[src/rtl/mf_pkg.sv]
// mf_pkg: shared coefficient type, pipeline latency, reset coefficient set and accumulator sizing
package mf_pkg;
  typedef logic signed [3:0] coef_t;
  localparam int MF_LAT = 3;
  // [0][k] = cA[k], [1][k] = cB[k]: cA = 1,1,1,2,-2  cB = 0,-1,-1,-1,-4
  localparam coef_t [1:0][4:0] SYSTB_COEFS = {4'hC, 4'hF, 4'hF, 4'hF, 4'h0,
                                              4'hE, 4'h2, 4'h1, 4'h1, 4'h1};
  function automatic int mf_acc_bits(input int inbits, input int ntap, input int outbits);
    int w;
    w = inbits + 4 + $clog2(2 * ntap);
    return (w > outbits ? w : outbits) + 1;
  endfunction
endpackage

[src/rtl/mf_lane.sv]
// mf_lane: one output lane - S2 tap products and partial sum, S3 addend, narrowing, output register.
// `MF_SAT_EN selects saturating narrowing; otherwise the low OUTBITS bits are kept.
module mf_lane
  import mf_pkg::*;
#(
  parameter int INBITS  = 12,
  parameter int NTAP    = 5,
  parameter int OUTBITS = 16,
  parameter int ACCBITS = 21
) (
  input  logic                          clk_i,
  input  logic                          rst_i,
  input  logic                          en2,
  input  logic                          en3,
  input  logic [NTAP-1:0][INBITS-1:0]   a,
  input  logic [NTAP-1:0][INBITS-1:0]   b,
  input  coef_t [2*NTAP-1:0]            coef,
  input  logic [OUTBITS-1:0]            add,
  output logic [OUTBITS-1:0]            out,
  output logic                          sat
);
  logic signed [ACCBITS-1:0] psum, psum2, add2, tot;
  logic [OUTBITS-1:0] nar;
  logic clip;
  always_comb begin
    psum = '0;
    for (int k = 0; k < NTAP; k++)
      psum = psum + ACCBITS'($signed(a[k])) * ACCBITS'($signed(coef[k]))
                  + ACCBITS'($signed(b[k])) * ACCBITS'($signed(coef[NTAP+k]));
  end
  assign tot = psum2 + add2;
`ifdef MF_SAT_EN
  localparam logic signed [ACCBITS-1:0] MAXV = ACCBITS'((1 << (OUTBITS - 1)) - 1);
  localparam logic signed [ACCBITS-1:0] MINV = ~MAXV;
  always_comb begin
    clip = (tot > MAXV) || (tot < MINV);
    nar  = tot > MAXV ? MAXV[OUTBITS-1:0] : tot < MINV ? MINV[OUTBITS-1:0] : tot[OUTBITS-1:0];
  end
`else
  logic unused_hi;
  assign unused_hi = ^tot[ACCBITS-1:OUTBITS];
  assign clip = 1'b0;
  assign nar  = tot[OUTBITS-1:0];
`endif
  always_ff @(posedge clk_i or posedge rst_i)
    if (rst_i) begin
      psum2 <= '0;
      add2  <= '0;
      out   <= '0;
      sat   <= 1'b0;
    end else begin
      if (en2) begin
        psum2 <= psum;
        add2  <= ACCBITS'($signed(add));
      end
      if (en3) begin
        out <= nar;
        sat <= clip;
      end
    end
endmodule

[src/rtl/systolic_mf_gen.sv]
// systolic_mf_gen: NLANE-wide runtime-programmable A/B matched filter with MF_LAT-clock latency.
// Optional `MF_SAT_EN makes the output narrowing saturate and drive sat_o.
module systolic_mf_gen
  import mf_pkg::*;
#(
  parameter int INBITS  = 12,
  parameter int NLANE   = 2,
  parameter int NTAP    = 5,
  parameter int OUTBITS = INBITS + 4,
  parameter coef_t [1:0][NTAP-1:0] COEF_INIT = SYSTB_COEFS
) (
  input  logic                         clk_i,
  input  logic                         rst_i,
  input  logic                         valid_i,
  input  logic [NLANE*INBITS-1:0]      inA_i,
  input  logic [NLANE*INBITS-1:0]      inB_i,
  input  logic [NLANE*OUTBITS-1:0]     add_i,
  input  logic                         coef_wr_i,
  input  logic [$clog2(2*NTAP)-1:0]    coef_idx_i,
  input  logic [3:0]                   coef_dat_i,
  input  logic                         coef_commit_i,
  output logic                         valid_o,
  output logic [NLANE*OUTBITS-1:0]     out_o,
  output logic [NLANE-1:0]             sat_o
);
  localparam int ACCBITS = mf_acc_bits(INBITS, NTAP, OUTBITS);
  localparam int HD      = (NTAP + NLANE - 2) / NLANE;
  localparam int WIN     = (HD + 1) * NLANE;
  coef_t [2*NTAP-1:0] shadow, shadow_nxt, active, coef1;
  logic [WIN-1:0][INBITS-1:0] win_a, win_b;
  logic [NLANE*OUTBITS-1:0] add1;
  logic [MF_LAT-1:0] vp;
  always_comb begin
    shadow_nxt = shadow;
    if (coef_wr_i && 32'(coef_idx_i) < 2 * NTAP) shadow_nxt[coef_idx_i] = coef_dat_i;
  end
  // Coefficients travel with their sample from S1 on, so a commit never touches in-flight data
  always_ff @(posedge clk_i or posedge rst_i)
    if (rst_i) begin
      shadow <= COEF_INIT;
      active <= COEF_INIT;
      coef1  <= COEF_INIT;
      win_a  <= '0;
      win_b  <= '0;
      add1   <= '0;
      vp     <= '0;
    end else begin
      shadow <= shadow_nxt;
      if (coef_commit_i) active <= shadow_nxt;
      vp <= {vp[MF_LAT-2:0], valid_i};
      if (valid_i) begin
        win_a <= {inA_i, win_a[WIN-1:NLANE]};
        win_b <= {inB_i, win_b[WIN-1:NLANE]};
        add1  <= add_i;
        coef1 <= active;
      end
    end
  assign valid_o = vp[MF_LAT-1];
  for (genvar l = 0; l < NLANE; l++) begin : g_lane
    logic [NTAP-1:0][INBITS-1:0] ta, tb;
    for (genvar k = 0; k < NTAP; k++) begin : g_tap
      assign ta[k] = win_a[HD*NLANE+l-k];
      assign tb[k] = win_b[HD*NLANE+l-k];
    end
    mf_lane #(
      .INBITS(INBITS), .NTAP(NTAP), .OUTBITS(OUTBITS), .ACCBITS(ACCBITS)
    ) u_lane (
      .clk_i(clk_i),
      .rst_i(rst_i),
      .en2(vp[0]),
      .en3(vp[1]),
      .a(ta),
      .b(tb),
      .coef(coef1),
      .add(add1[l*OUTBITS +: OUTBITS]),
      .out(out_o[l*OUTBITS +: OUTBITS]),
      .sat(sat_o[l])
    );
  end
endmodule

[config.mk]
export PLATFORM = ihp-sg13g2
export DESIGN_NAME = systolic_mf_gen
export DESIGN_NICKNAME = d
export VERILOG_FILES = /design/src/rtl/mf_pkg.sv /design/src/rtl/mf_lane.sv /design/src/rtl/systolic_mf_gen.sv
export SDC_FILE = /design/constraint.sdc
export NUM_CORES = 2
export LEC_CHECK = 0
export ABC_AREA = 1
export BUFFER_PORTS_ARGS = -buffer_cell sg13g2_buf_2
export CORE_UTILIZATION = 42
export DETAILED_ROUTE_END_ITERATION = 8
export GPL_TIMING_DRIVEN = 1
export PLACE_DENSITY = 0.66
export REMOVE_ABC_BUFFERS = 1
export SETUP_SLACK_MARGIN = 0.02
export SLEW_MARGIN = 20
export SYNTH_ARGS = -nofsm -noshare
export SYNTH_HDL_FRONTEND = slang
export SYNTH_SLANG_ARGS = --single-unit
export TNS_END_PERCENT = 100
[constraint.sdc]
create_clock -name clk_i -period 8 [get_ports clk_i]
set_clock_uncertainty 0.15 [all_clocks]
set_input_delay 1.6 -clock clk_i [delete_from_list [all_inputs] [get_ports clk_i]]
set_output_delay 1.6 -clock clk_i [all_outputs]
set_load 0.1 [all_outputs]
==> impl_metrics.json <==
{
  "initial_core_util": 0.422,
  "reg2reg_from": "coef1[22]",
  "coreArea_um2": 239000,
  "wl_um": 259000,
  "grt_pass1_wl_um": 376000,
  "die_h_um": 525,
  "ant_nets": 0,
  "hold_path_end": "g_lane[0].u_lane.out[0]",
  "placed_cell_area_um2": 98600,
  "cts_buffers": 59,
  "final_cell_area_um2": 102000,
  "synth_area_leaders": "dfrbpq_1, xnor2_1, xor2_1",
  "synth_seq_area_share": 0.192,
  "slew-limit-headroom": 0.783,
  "cp-end-kind": "register",
  "final_common_cell": "nand2_1",
  "synth.top_cell.area_share": 0.192,
  "hp-start": "g_lane[0].u_lane.out[0]",
  "n_tap_cell": 0,
  "drv_fanout": 0,
  "hold_depth": 2,
  "cts_tree": "built",
  "worstPathMaxFanout": 7,
  "synth_compound_area_frac": 0.136,
  "drc": 0,
  "metal3_usage": 0.196,
  "utilization": 0.426,
  "synth_cells": 8551,
  "root_buffer": "buf_16",
  "report.final.hold_viol_count": 0,
  "ctsHoldBuffers": 0,
  "firstDrtPassIters": 5,
  "tightest_slew_ns": 0.543,
  "gr-total-overflow": 0,
  "rsz0062_at_grt": "no",
  "worst-r2r-setup-slack_ns": 2.66,
  "wl_metal3_um": 117000,
  "via_per_inst": 6.30,
  "port_buffers": 125,
  "metal4_usage": 0.00919,
  "antenna_found_initial": 3,
  "wl_per_cell_um": 30.1,
  "track_usage": 0.118,
  "pin_count": 128,
  "multi_input_area_um2": 70800,
  "netlist_area_um2": 101000,
  "yosysUniqueCellTypes": 32,
  "grt_pass1_vias": 51233,
  "synthXorXnorAreaFrac": 0.275,
  "crit_type": "reg -> reg",
  "slew_violations": 0,
  "clock-sinks": 395,
  "die_area_um2": 275000,
  "synthFlopType": "dfrbpq_1",
  "clk_latency_ns": 0.33,
  "drive_above_1_share": 0.0543,
  "diodes": 0,
  "synthMuxAreaShare": 0.0126,
  "fmax_ghz": 0.187,
  "vias": 54194,
  "syn_area_per_cell_um2": 11.8,
  "h-tree-depth": 3,
  "final_nets": 8690,
  "place_ws_ns": 2.71,
  "grt_max_degree": 9,
  "die_w_um": 525,
  "synth_seq_cells": 395,
  "grt_busiest_layer": "Metal2",
  "cp_slowest_cell": "buf_1",
  "clkTransAtPathRegs_ns": 0.03,
  "r2r_cells": 38,
  "fin_crit_sh": 0.668,
  "cts_setup_buffers": 0,
  "fillers": 15259,
  "metal2_usage": 0.273,
  "startpoint_type": "register",
  "maxCapViolCount": 0,
  "outcome": "finished, final reports clean",
  "stdcell_count": 8603,
  "dp.final_hpwl_um": 219000,
  "num_rows": 129,
  "final_cell_mix": "nand2_1, xnor2_1, xor2_1",
  "wl_metal2_um": 120000,
  "cp.required_ns": 8.05,
  "path_common_cell": "nand2_2",
  "critical_path.max_stage_delay_ns": 0.28,
  "ctsResizeCount": 0,
  "synth_comb_area_leader": "simple AND/OR/NAND/NOR gates",
  "gp_congestion": 0.522,
  "worstReg2RegEnd": "g_lane[0].u_lane.psum2[15]",
  "dp_cells": 8536,
  "drt_iter0_drc": 3874,
  "setup_viol": 0,
  "min_path_type": "reg -> reg",
  "area_delta_synth_final_pct": 0.872,
  "fin_crit_ns": 5.34,
  "critPathArrivalTime_ns": 5.39,
  "synth_area_leader_cell": "dfrbpq_1",
  "synth-simple-area-share": 0.279,
  "wl_metal4_um": 21700,
  "area.sequential_um2": 19400,
  "yosysWarnings": 1,
  "post-route-worst-setup-slack_ns": 2.66,
  "clock_path_buffers": 3
}
flip-flops by register name, indices dropped and copies added (netlist names):
signal	count
g_lane.tb	72
shadow	40
coef1	40
active	40
g_lane.u_lane.out	32
add1	32
g_lane.u_lane.add2	32
g_lane.u_lane.psum2	32
vp	3
g_lane.ta	72
metal layers:
metal   vias up  share of wire
Metal5        -         0.0035
Metal3     2249           0.45
Metal1    26915              -
Metal4       62          0.084
Metal2    24968           0.46
cells by family after synthesis:
family | after synthesis
and+or+nand+nor | 3484
xor gates and xnor gates | 1909
AOI/OAI and AO/OA | 1348
buffers and inverters | 1344
DFF | 395
muxes | 70
other | 1
synthesized netlist by cell type, types with 58 or more instances:
master	instances
nand2b_1	163
nand2_2	162
nor2_1	851
nand2_1	1314
a21o_1	317
a22oi_1	103
buf_4	58
buf_8	70
dfrbpq_1	395
inv_1	827
buf_2	130
a21oi_1	430
o21ai_1	480
nor2b_1	245
xnor2_1	956
xor2_1	953
mux2_1	70
and2_1	302
nand3_1	325
buf_1	194
nor3_1	65
worst max-delay path: cells and delay by family (launching register included):
kind | cells | cell delay (ns)
DFF | 1 | 0.27
AOI/OAI and AO/OA | 1 | 0.14
buffers and inverters | 2 | 0.54
xor gates and xnor gates | 13 | 2.26
and+or+nand+nor | 22 | 1.87
stage by stage:
step                      TNS, ns  hold slack, ns
final                           0           0.138
after global routing            0           0.158
after floorplan           -238.07           0.111
after CTS                       0           0.140
after detailed placement        0           0.132
after global placement          0           0.131
area by class of cell:
type,instances,area share
multi-input cells,6811,0.696
tie cells,2,0.000143
inverters,881,0.0495
clock inverters,1,0.0000714
repair buffers,447,0.0342
flip-flops and latches,395,0.190
clock buffers,66,0.0293
worst max-delay path by stage:
stage / endpoint / startpoint / depth (start not counted) / slack (ns)
2_1_floorplan: active[0] / rst_i / 1 / -0.60
3_3_place_gp: g_lane[0].u_lane.psum2[15] / coef1[22] / 37 / 2.78
3_5_place_dp: g_lane[0].u_lane.psum2[15] / coef1[22] / 38 / 2.71
4_1_cts: g_lane[0].u_lane.psum2[15] / coef1[22] / 38 / 2.72
5_1_grt: g_lane[0].u_lane.psum2[15] / coef1[22] / 37 / 2.16
6_report: g_lane[0].u_lane.psum2[15] / coef1[22] / 38 / 2.66
Power is left out: the tool's default activity adds up to more than one toggle a clock period on the data nets, which glitch-free logic cannot reach.
